===== config.mk =====
export PLATFORM = asap7
export DESIGN_NAME = scoreboard
export DESIGN_NICKNAME = d
export VERILOG_FILES = /design/src/rtl/scoreboard.sv
export SDC_FILE = /design/constraint.sdc
export NUM_CORES = 1
export LEC_CHECK = 0
export CORE_MARGIN = 3
export CORE_UTILIZATION = 60
export CORNER = TC
export DETAILED_ROUTE_END_ITERATION = 16
export DONT_BUFFER_PORTS = 1
export PLACE_DENSITY = 0.85
export SLEW_MARGIN = 20
export SYNTH_ARGS = -nofsm -noshare
export SYNTH_HDL_FRONTEND = slang
export SYNTH_SLANG_ARGS = --single-unit

===== constraint.sdc =====
# times in ps, capacitances in fF
create_clock -name clk -period 500 [get_ports clk]
set_clock_uncertainty 10 [all_clocks]
set_input_delay 50 -clock clk [delete_from_list [all_inputs] [get_ports clk]]
set_output_delay 50 -clock clk [all_outputs]
set_load 2 [all_outputs]

===== src/rtl/scoreboard.sv =====
// Register scoreboard for the dual-issue pipeline: tracks in-flight producers per
// architectural register, tagged so only the youngest writer's writeback releases it.
module scoreboard #(
  parameter int unsigned TAG_W = 3
) (
  input  logic             clk,
  input  logic             rst,
  input  logic             flush,
  input  logic             iss0_valid,
  input  logic             iss0_we,
  input  logic [4:0]       iss0_rd,
  input  logic             iss0_load,
  input  logic             iss1_valid,
  input  logic             iss1_we,
  input  logic [4:0]       iss1_rd,
  input  logic             iss1_load,
  output logic [TAG_W-1:0] iss0_tag,
  output logic [TAG_W-1:0] iss1_tag,
  input  logic             wb0_valid,
  input  logic [4:0]       wb0_rd,
  input  logic [TAG_W-1:0] wb0_tag,
  input  logic             wb1_valid,
  input  logic [4:0]       wb1_rd,
  input  logic [TAG_W-1:0] wb1_tag,
  output logic [31:0]      busy_vec,
  output logic [31:0]      load_pending_vec,
  output logic             sb_empty
);

  logic [31:0]      busy_q, busy_d;
  logic [31:0]      load_q, load_d;
  logic [TAG_W-1:0] tag_q [32];
  logic [TAG_W-1:0] tag_d [32];
  logic [TAG_W-1:0] next_tag_q, next_tag_d;

  logic eff0, eff1;

  assign eff0 = iss0_valid && iss0_we && (iss0_rd != 5'd0);
  assign eff1 = iss1_valid && iss1_we && (iss1_rd != 5'd0);

  assign iss0_tag = next_tag_q;
  assign iss1_tag = next_tag_q + TAG_W'(eff0);

  always_comb begin
    busy_d     = busy_q;
    load_d     = load_q;
    tag_d      = tag_q;
    next_tag_d = next_tag_q;

    if (flush) begin
      busy_d = '0;
      load_d = '0;
    end else begin
      next_tag_d = next_tag_q + TAG_W'(eff0) + TAG_W'(eff1);
      for (int unsigned i = 1; i < 32; i++) begin
        // Issue outranks writeback; slot1 is younger so it outranks slot0.
        if (eff1 && iss1_rd == 5'(i)) begin
          busy_d[i] = 1'b1;
          load_d[i] = iss1_load;
          tag_d[i]  = iss1_tag;
        end else if (eff0 && iss0_rd == 5'(i)) begin
          busy_d[i] = 1'b1;
          load_d[i] = iss0_load;
          tag_d[i]  = iss0_tag;
        end else if (busy_q[i] &&
                     ((wb0_valid && wb0_rd == 5'(i) && wb0_tag == tag_q[i]) ||
                      (wb1_valid && wb1_rd == 5'(i) && wb1_tag == tag_q[i]))) begin
          busy_d[i] = 1'b0;
          load_d[i] = 1'b0;
        end
      end
    end
    busy_d[0] = 1'b0;
    load_d[0] = 1'b0;
    tag_d[0]  = '0;
  end

  always_ff @(posedge clk) begin
    if (rst) begin
      busy_q     <= '0;
      load_q     <= '0;
      next_tag_q <= '0;
      for (int unsigned i = 0; i < 32; i++) tag_q[i] <= '0;
    end else begin
      busy_q     <= busy_d;
      load_q     <= load_d;
      next_tag_q <= next_tag_d;
      for (int unsigned i = 0; i < 32; i++) tag_q[i] <= tag_d[i];
    end
  end

  assign busy_vec         = busy_q;
  assign load_pending_vec = load_q;
  assign sb_empty         = ~|busy_q;

endmodule


==> metrics.cfg, run 1 <==
[outcome]
status=finished with violations
violations=hold timing

[synth]
yosysTopAreaCellShare_pct=23.9
ys_warn_count=1
avgSynthCellArea_um2=0.124
synth_area_leaders=DFFHQNx1 (24%), XOR2x2 (13%), AOI211x1 (5.1%), OA211x2 (4.6%), AND2x2 (4.5%)
synthFlopType=DFFHQNx1
seq_area_frac_synth_pct=23.9
ys_types=44
synth_top_area_cell=DFFHQNx1
synth_area_um2=192
ys_ff_latch=158
synthesis.instances=1551
async_reset_ff_share_pct=0

[setup_path]
start_kind=register
cp_num_buf_inv=3
cp_slowest_stage_delay_ps=83
required_ps=440
cp_cell_sequence=NOR2x1 > NAND3x2 > BUFx3 > NAND2x2 > INVx1 > BUFx3
critPathTopFamily=simple AND/OR/NAND/NOR gates
crit_arrival_ps=368
critPathMaxFanout=18
crit_path_top_delay_cell=DFFHQNx1
cpMostUsedCell=BUFx3
critPathKind=reg -> out
worstSetupEndpointType=output port

[drt]
wirelength_um=6200
dr.pass1.iters=4
routed_via_density=10.1
route.detailed.drc=0
antenna_left=0
drtIter0Drc=423
wl_per_cell_um=3.83
vias=16300

[cells_and_area]
syn_to_final_growth_pct=1.33
design_area_um2=195
final_cell_mix=DFFHQNx1 (158), XOR2x2 (157), INVx1 (106)
drive_gt1_share_pct=34.3
nets=1514
final_cells=1618
antennaDiodeCount=0
final_common_cell=DFFHQNx1

[global_route]
top_usage_layer=M2
grt_pass1_wl_um=8650
use_m2_pct=25.3
first_global_vias=13700
grt_usage_pct=12.5
grt_use_m3_pct=23.9
grt_max_degree=82
overflow=0
grtUsagem4_pct=7.56

[placement]
dp_hpwl_um=4270
port_buffers=0
gp_congestion=0.654
dp_cells=1564
place_area_um2=187

[timing]
worstMarginPinSlew_ps=254
whs_ps=-2.31
finalSetupTns_ps=0
relSlewSlack_pct=20.6
slew_viol_final=0
finalCriticalPeriod_ps=428
rsz0062_at_grt=false
setup_viol=0
timing_hold_violations_final=1
period_share_pct=85.6
max_freq_mhz=2340

[clock_network]
cts_buffer_depth=2
clock_sinks=158
cts.clk_slew.worst_paths_ps=20
clkLatencyLatePin_ps=91
cts_tree=built
cts_made_buffers=17
htreeDepth=4
root_buffer=BUFx4

[power_and_ir_drop]
p_total_mw=0.911
cellLeakagePower_nw=177
power_density_nw_per_um2=4670
vdd_ir_drop_max_mv=2.09

[floorplan]
die_area_um2=572
start_util_pct=61.3
core_area_um2=314
die_y_um=23.9
die_width_um=23.9
rows=65
pin_count=108

[run]
maxCapViolCount=0

[worst_hold_path]
hold_path_class=in -> reg

-- state kept, by name, indices dropped and copies added, names as in the netlist --
name and count:
busy_vec 31, iss0_tag 3, load_pending_vec 31, tag_q 93
-- timing repair --
item,in CTS,in global routing
setup buffers,0,0
endpoints found under the hold margin,111,1
endpoints found under the setup margin,0,0
hold buffers,22,2
-- logic make-up (layout without fill, tap and decap cells) --
group / Yosys count / after routing / share of synthesized area [%]
AND/OR/NAND/NOR: 565 / 565 / 28.0
adder cells (fa/ha/maj): 1 / 1 / 0.0682
XOR/XNOR: 166 / 166 / 13.8
other: 1 / 2 / 0.0227
buffers and inverters: 237 / 173 / 7.68
flip-flops: 158 / 158 / 23.9
AO/OA/AOI/OAI: 423 / 423 / 26.4
-- stage by stage --
| step | utilization (%) | setup WS, ps | hold slack, ps |
|---|---|---|---|
| after floorplan | - | 188 | 53.0 |
| after global placement | 59.7 | 165 | 52.1 |
| after detailed placement | 59.7 | 162 | 50.9 |
| after CTS | 62.1 | 83.3 | 0.234 |
| after global routing | 62.2 | 66.7 | 0.603 |
| final | 62.2 | 72.0 | -2.31 |
-- layout make-up --
| type | instances | area, um2 |
|---|---|---|
| timing repair buffer | 35 | 2.81 |
| multi-input combinational | 1155 | 131 |
| inverter | 108 | 4.78 |
| clock inverter | 5 | 0.394 |
| fill | 1516 | 119 |
| tie | 2 | 0.0875 |
| tap | 130 | 3.79 |
| clock buffer | 25 | 5.53 |
| sequential | 158 | 46.1 |
-- worst register-to-register path: stages, from the launching register on --
cell and delay [ps]:
DFFHQNx1 103, INVx1 96, BUFx3 60, NAND2x1 16, OA211x2 41, AOI211x1 15, BUFx2 24
-- synthesized netlist by cell type (5+ instances only) --
cell      count
DFFHQNx1    158
XOR2x2      157
BUFx2       106
INVx1       106
AND2x2      100
AO21x1       97
AND3x1       85
NAND2x1      78
OA211x2      76
AND4x1       65
AOI211x1     56
NOR2x1       55
OA21x2       53
AOI21x1      48
AND5x1       46
OR3x1        44
OR4x1        34
OR2x2        29
AO32x1       28
BUFx3        18
OR5x1        18
OAI22x1      17
OAI21x1      16
XNOR2x2       9
AOI22x1       8
AO33x2        7
AO22x1        5
-- where the power goes --
group	internal (mW)	leakage (nW)	total [mW]	switching (mW)
Sequential	0.378	34.6	0.381	0.00309
Combinational	0.0585	133	0.140	0.0811
Clock	0.236	8.81	0.390	0.154
Total	0.673	177	0.911	0.238
-- worst paths after layout --
check	start	end	slack (ps)	cells past startpoint
max reg2reg	iss0_tag[2]	tag_q[35]	121	6
min	wb0_tag[1]	busy_vec[26]	-2	3
min reg2reg	load_pending_vec[7]	load_pending_vec[7]	55	2
max	iss0_tag[1]	iss1_tag[1]	72	6
-- metal layers --
layer / up-vias / wire [um]
M1: 5487 / -
M2: 8500 / 1690
M3: 1970 / 2770
M4: 283 / 1340
M5: 21 / 369
M6: 0 / 33
M7: - / 0
Power figures use the tool's default switching activity.
==> run 2: changes to the inputs <==
==> constraint.sdc (replaced) <==
# times in ps, capacitances in fF
create_clock -name clk -period 500 [get_ports clk]
set_clock_uncertainty 10 [all_clocks]
set_input_delay 50 -clock clk [delete_from_list [all_inputs] [get_ports clk]]
set_output_delay 50 -clock clk [all_outputs]
set_load 5 [all_outputs]
==> run 2 against run 1 <==
- the flow now finishes without violations
- fmax is 9.2% lower
- die area stayed put
- first-iteration DRC count up 31%
- final cell count grew 0.19%
- wire length rose by 1.4%
- utilization about the same
- worst setup slack worse by 44 ps
- critical endpoint unchanged
- largest cell class unchanged
- largest power group is now registers
==> metrics.cfg, run 2 (same netlist as run 1, synthesis figures left out) <==
[drt]
drtIter0Drc=554  ; +31%
route.detailed.drc=0  ; unchanged
dr.pass1.iters=7  ; +3
wirelength_um=6290  ; +1.4%
wl_per_cell_um=3.88  ; +1.2%
routed_via_density=10.1  ; +0.77%
vias=16400  ; +0.96%
antenna_left=0  ; unchanged

[placement]
dp_hpwl_um=4300  ; +0.75%
place_area_um2=187  ; +0.12%
pre_cts_ws_ps=125  ; -36.7 ps
port_buffers=0  ; unchanged
gp_congestion=0.641  ; -2.1%

[timing]
finalSetupTns_ps=0  ; unchanged
slew_viol_final=0  ; unchanged
setup_viol=0  ; unchanged
period_share_pct=94.3  ; +8.7 points
setup_slack_ps=28.4  ; -43.6 ps
finalCriticalPeriod_ps=472  ; +43.6 ps
max_freq_mhz=2120  ; -9.2%
timing_hold_violations_final=0  ; -1
worstMarginPinSlew_ps=235  ; -19.1 ps
rsz0062_at_grt=false
relSlewSlack_pct=26.6  ; +6.0 points

[power_and_ir_drop]
power_density_nw_per_um2=4610  ; -1.4%
cellLeakagePower_nw=177  ; about the same
vdd_ir_drop_max_mv=2.26  ; +8.5%

[clock_network]
cts_buffer_depth=2  ; unchanged
cts.clk_slew.worst_paths_ps=19  ; -2 ps
cts_made_buffers=17  ; unchanged
clock_sinks=158  ; unchanged
cts_tree=built
clkLatencyLatePin_ps=90  ; about the same
root_buffer=BUFx4
htreeDepth=4  ; unchanged

[global_route]
grt_max_degree=81  ; -1.2%
first_global_vias=13700  ; +0.36%
overflow=0  ; unchanged
grt_usage_pct=12.7  ; +0.17 points
grt_pass1_wl_um=8790  ; +1.6%

[cells_and_area]
antennaDiodeCount=0  ; unchanged
regMostFlops=tag_q
drive_gt1_share_pct=34.5  ; +0.13 points
design_area_um2=195  ; about the same
largest_reg_flops=93  ; unchanged
final_cell_mix=DFFHQNx1 (158), XOR2x2 (157), INVx1 (106)
final_common_cell=DFFHQNx1
nets=1517  ; +0.20%
syn_to_final_growth_pct=1.34  ; about the same

[setup_path]
crit_arrival_ps=412  ; +44 ps
worstSetupEndpointType=output port
critPathMaxFanout=27  ; +9
r2r_cells=5  ; -1
start_kind=register
r2r_end=tag_q[27]
reg2reg_slack_ps=105  ; -15 ps
r2r_start=iss0_tag[0]
critPathKind=reg -> out
required_ps=440  ; about the same

[run]
maxCapViolCount=0  ; unchanged

[worst_hold_path]
min_delay_path_depth=3  ; unchanged
hold_start=iss0_rd[2]
worst_hold_path.endpoint=busy_vec[24]
hold_path_class=in -> reg

[floorplan]
die_width_um=23.9  ; unchanged
die_area_um2=572  ; unchanged
start_util_pct=61.3  ; unchanged
core_area_um2=314  ; unchanged
die_y_um=23.9  ; unchanged
pin_count=108  ; unchanged
rows=65  ; unchanged

[outcome]
status=completed

-- run 2: cell count changes in the layout (fill, tap and decap cells not counted) --
cell	previous run	this run
BUFx10	19	16
BUFx2	23	24
BUFx3	11	12
BUFx4f	2	4
BUFx6f	0	1
INVx3	4	5
INVx5	1	0
INVx6	0	1
-- run 2: area by class of cell --
type                       count  area, um2
inverter                     108       4.78
sequential                   158       46.1
fill                        1560        119
timing repair buffer          38       3.12
clock inverter                 6      0.481
tap                          130       3.79
tie                            2     0.0875
multi-input combinational   1155        131
clock buffer                  24       5.15
-- run 2: report_power, final --
group	internal [mW]	switching [mW]	total (mW)
registers	0.378	0.00270	0.381
clock network	0.219	0.154	0.374
logic	0.0587	0.0847	0.144
total	0.656	0.242	0.898
-- run 2: worst max path at each step --
stage                      startpoint          end  cells after the start
after floorplan            iss0_rd[2]    tag_q[26]                      7
after global placement     iss0_rd[3]    tag_q[42]                      6
after detailed placement   iss0_rd[3]    tag_q[39]                      6
after CTS                 iss0_tag[0]  iss1_tag[1]                      6
after global routing      iss0_tag[0]  iss1_tag[1]                      6
final                     iss0_tag[0]  iss1_tag[1]                      6
-- run 2: timing repair --
action / 4_1_cts / 5_1_grt
hold buffers: 21 / 4
setup buffers: 0 / 0
hold endpoints to repair: 105 / 6
-- run 2: routing by layer --
layer  part of all wire [%]  wire length, um  up-vias  track usage (%)
M7                        0                0        -                0
M3                       45             2810     2000             24.1
M1                        -                -     5493                -
M2                       27             1680     8580             25.1
M5                      5.6              353       20             4.17
M6                     0.37               23        0            0.247
M4                       23             1430      324             8.67
-- run 2: worst max-delay path, stage by stage (launching register included) --
cell and delay, ps:
DFFHQNx1 58, BUFx3 58, INVx1 30, AO31x2 42
NAND2x2 60, INVx1 31, BUFx6f 28
-- run 2: per-stage QoR --
| stage | hold WS [ps] | power (mW) | utilization, % | instances |
|---|---|---|---|---|
| after floorplan | 53.0 | 0.537 | - | 1552 |
| after global placement | 52.8 | 0.519 | 59.7 | 1566 |
| after detailed placement | 51.6 | 0.521 | 59.7 | 1566 |
| after CTS | 0.180 | 0.890 | 62.1 | 1617 |
| after global routing | 0.959 | 0.907 | 62.2 | 1621 |
| final | 1.46 | 0.898 | 62.2 | 1621 |
==> run 3: changes to the inputs <==
--- a/config.mk
+++ b/config.mk
@@ -6,11 +6,11 @@
 export NUM_CORES = 1
 export LEC_CHECK = 0
 export CORE_MARGIN = 3
-export CORE_UTILIZATION = 60
+export CORE_UTILIZATION = 30
 export CORNER = TC
 export DETAILED_ROUTE_END_ITERATION = 16
 export DONT_BUFFER_PORTS = 1
-export PLACE_DENSITY = 0.85
+export PLACE_DENSITY = 0.49
 export SLEW_MARGIN = 20
 export SYNTH_ARGS = -nofsm -noshare
 export SYNTH_HDL_FRONTEND = slang
==> run 3 against run 2 <==
- sequential share of layout area fell by 0.75 points
- cell area rose by 3.3%
- hold slack improved by 0.76 ps
- register-to-register slack improved by 27 ps
- critical path depth rose by 1
- final cell count rose by 6.1%
- worst setup slack improved by 37 ps
- critical path type unchanged
- sequential cell count did not move
- largest cell class unchanged
- global-route usage fell by 3.6 points
- clock-buffer cell count rose by 7
- fmax rose by 8.6%
- combinational power rose by 3%
==> metrics.cfg, run 3 (same netlist as run 1, synthesis figures left out) <==
[setup_path]
critPathKind=reg -> out
required_ps=440  ; about the same
reg2reg_slack_ps=133  ; +27 ps
crit_path_top_delay_cell=DFFHQNx1
cpMostUsedCell=BUFx3
r2r_end=tag_q[50]
r2r_start=iss0_tag[0]
r2r_cells=7  ; +2
start_kind=register
cp_slowest_stage_delay_ps=54  ; -6 ps
cp_cell_sequence=BUFx3 > NOR2x1 > NAND3x2 > BUFx3 > NAND2x2 > INVx1 > BUFx6f
worstSetupEndpointType=output port
critPathMaxFanout=18  ; -33%
crit_arrival_ps=374  ; -37 ps

[cells_and_area]
final_cells=1720  ; +6.1%
largest_reg_flops=93  ; unchanged
regMostFlops=tag_q
nets=1513  ; -0.26%
antennaDiodeCount=0  ; unchanged
drive_gt1_share_pct=34.4  ; -0.088 points
final_common_cell=DFFHQNx1
syn_to_final_growth_pct=4.68
n_fill_cell=2922  ; +87%
final_cell_mix=DFFHQNx1 (158), XOR2x2 (157), INVx1 (106)

[timing]
rsz0062_at_grt=false
relSlewSlack_pct=22.3  ; -4.3 points
finalCriticalPeriod_ps=434  ; -37.5 ps
finalSetupTns_ps=0  ; unchanged
max_freq_mhz=2300  ; +8.6%
setup_viol=0  ; unchanged
timing_hold_violations_final=0  ; unchanged
slew_viol_final=0  ; unchanged
worstMarginPinSlew_ps=249  ; +13.8 ps
period_share_pct=86.8  ; -7.5 points

[clock_network]
cts_tree=built
postCtsSetupRepairBufs=0  ; unchanged
cts_buffer_depth=2  ; unchanged
cts_made_buffers=17  ; unchanged
root_buffer=BUFx8
clock_sinks=158  ; unchanged
htreeDepth=4  ; unchanged
cts.clk_slew.worst_paths_ps=14  ; -5 ps
clkLatencyLatePin_ps=87  ; -2 ps

[drt]
vias=16200  ; -1.3%
route.detailed.drc=0  ; unchanged
routed_via_density=9.42  ; -7.0%
drtIter0Drc=331  ; -40%
antenna_left=0  ; unchanged
wirelength_um=7700  ; +22%
wl_per_cell_um=4.47  ; +15%
dr.pass1.iters=4  ; -3

[floorplan]
start_util_pct=30.6  ; -31 points
pin_count=108  ; unchanged
core_area_um2=628  ; +100%
die_y_um=31.3  ; +31%
rows=92  ; +42%
die_width_um=31.3  ; +31%
die_area_um2=981  ; +72%

[outcome]
status=completed

[worst_hold_path]
worst_hold_path.endpoint=load_pending_vec[18]
hold_path_class=in -> reg
hold_start=iss1_rd[1]
min_delay_path_depth=3  ; unchanged

[power_and_ir_drop]
cellLeakagePower_nw=183  ; +3.7%
power_density_nw_per_um2=5400  ; +17%
vdd_ir_drop_max_mv=2.16  ; -4.8%

[placement]
dp_hpwl_um=5270  ; +23%
port_buffers=0  ; unchanged
gp_congestion=0.595  ; -7.1%
dp_cells=1670  ; +6.6%

[global_route]
first_global_vias=13200  ; -3.7%
grt_usage_pct=9.08  ; -3.6 points
grt_max_degree=76  ; -6.2%
grt_pass1_wl_um=10100  ; +15%
overflow=0  ; unchanged

[run]
maxCapViolCount=0  ; unchanged

run 3: timing repair:
action                                  CTS  global route
endpoints found under the setup margin    0             0
hold endpoints to repair                 99             0
hold buffers                             16             0
run 3: final cells by class:
class / instances / area [um2] / share of cell area, %
Timing Repair Buffer: 34 / 3.31 / 1.64
Clock buffer: 31 / 8.84 / 4.39
Tie cell: 2 / 0.0875 / 0.0434
Multi-Input combinational cell: 1155 / 131 / 65.3
Sequential cell: 158 / 46.1 / 22.9
Clock inverter: 1 / 0.0729 / 0.0362
Inverter: 108 / 4.78 / 2.37
Tap cell: 231 / 6.74 / 3.34
run 3: critical path, delay by kind of cell, from the launching register on:
family / cells / cell delay (ps)
simple gates: 3 / 94
flops: 1 / 54
buf+inv: 4 / 130
run 3: metal layers:
metal  up-vias  routed length (um)  global-route usage (%)
M1        5487                   -                       -
M2        9217                2910                    20.1
M3        1353                3360                    16.5
M4         138                1110                    5.19
M5           2                 305                    2.84
M6           2                   0                       0
M7           -                  14                       0
run 3: where the power goes:
part	switching (mW)	internal, mW
clock network	0.179	0.377
registers	0.00259	0.381
logic	0.0886	0.0599
total	0.270	0.818
run 3: how the worst max path moves through the flow:
| stage | cells after the start | startpoint | end |
|---|---|---|---|
| 2_1_floorplan | 7 | iss0_rd[2] | tag_q[26] |
| 3_3_place_gp | 7 | iss0_tag[0] | tag_q[50] |
| 5_1_grt | 7 | iss0_tag[0] | iss1_tag[1] |
| 6_report | 7 | iss0_tag[0] | iss1_tag[1] |
| 3_5_place_dp | 7 | iss0_tag[0] | tag_q[50] |
| 4_1_cts | 7 | iss0_tag[0] | iss1_tag[1] |
run 3: per-stage QoR:
step | hold WS (ps) | worst slack (ps) | utilization [%] | instance area, um2 | power (mW)
after floorplan | 53.0 | 188 | - | 192 | 0.537
after global placement | 53.0 | 146 | 30.4 | 191 | 0.526
after detailed placement | 54.4 | 145 | 30.4 | 191 | 0.527
after CTS | 0.404 | 60.9 | 32.0 | 201 | 1.09
after global routing | 2.25 | 51.5 | 32.1 | 201 | 1.11
final | 2.23 | 65.8 | 32.1 | 201 | 1.09
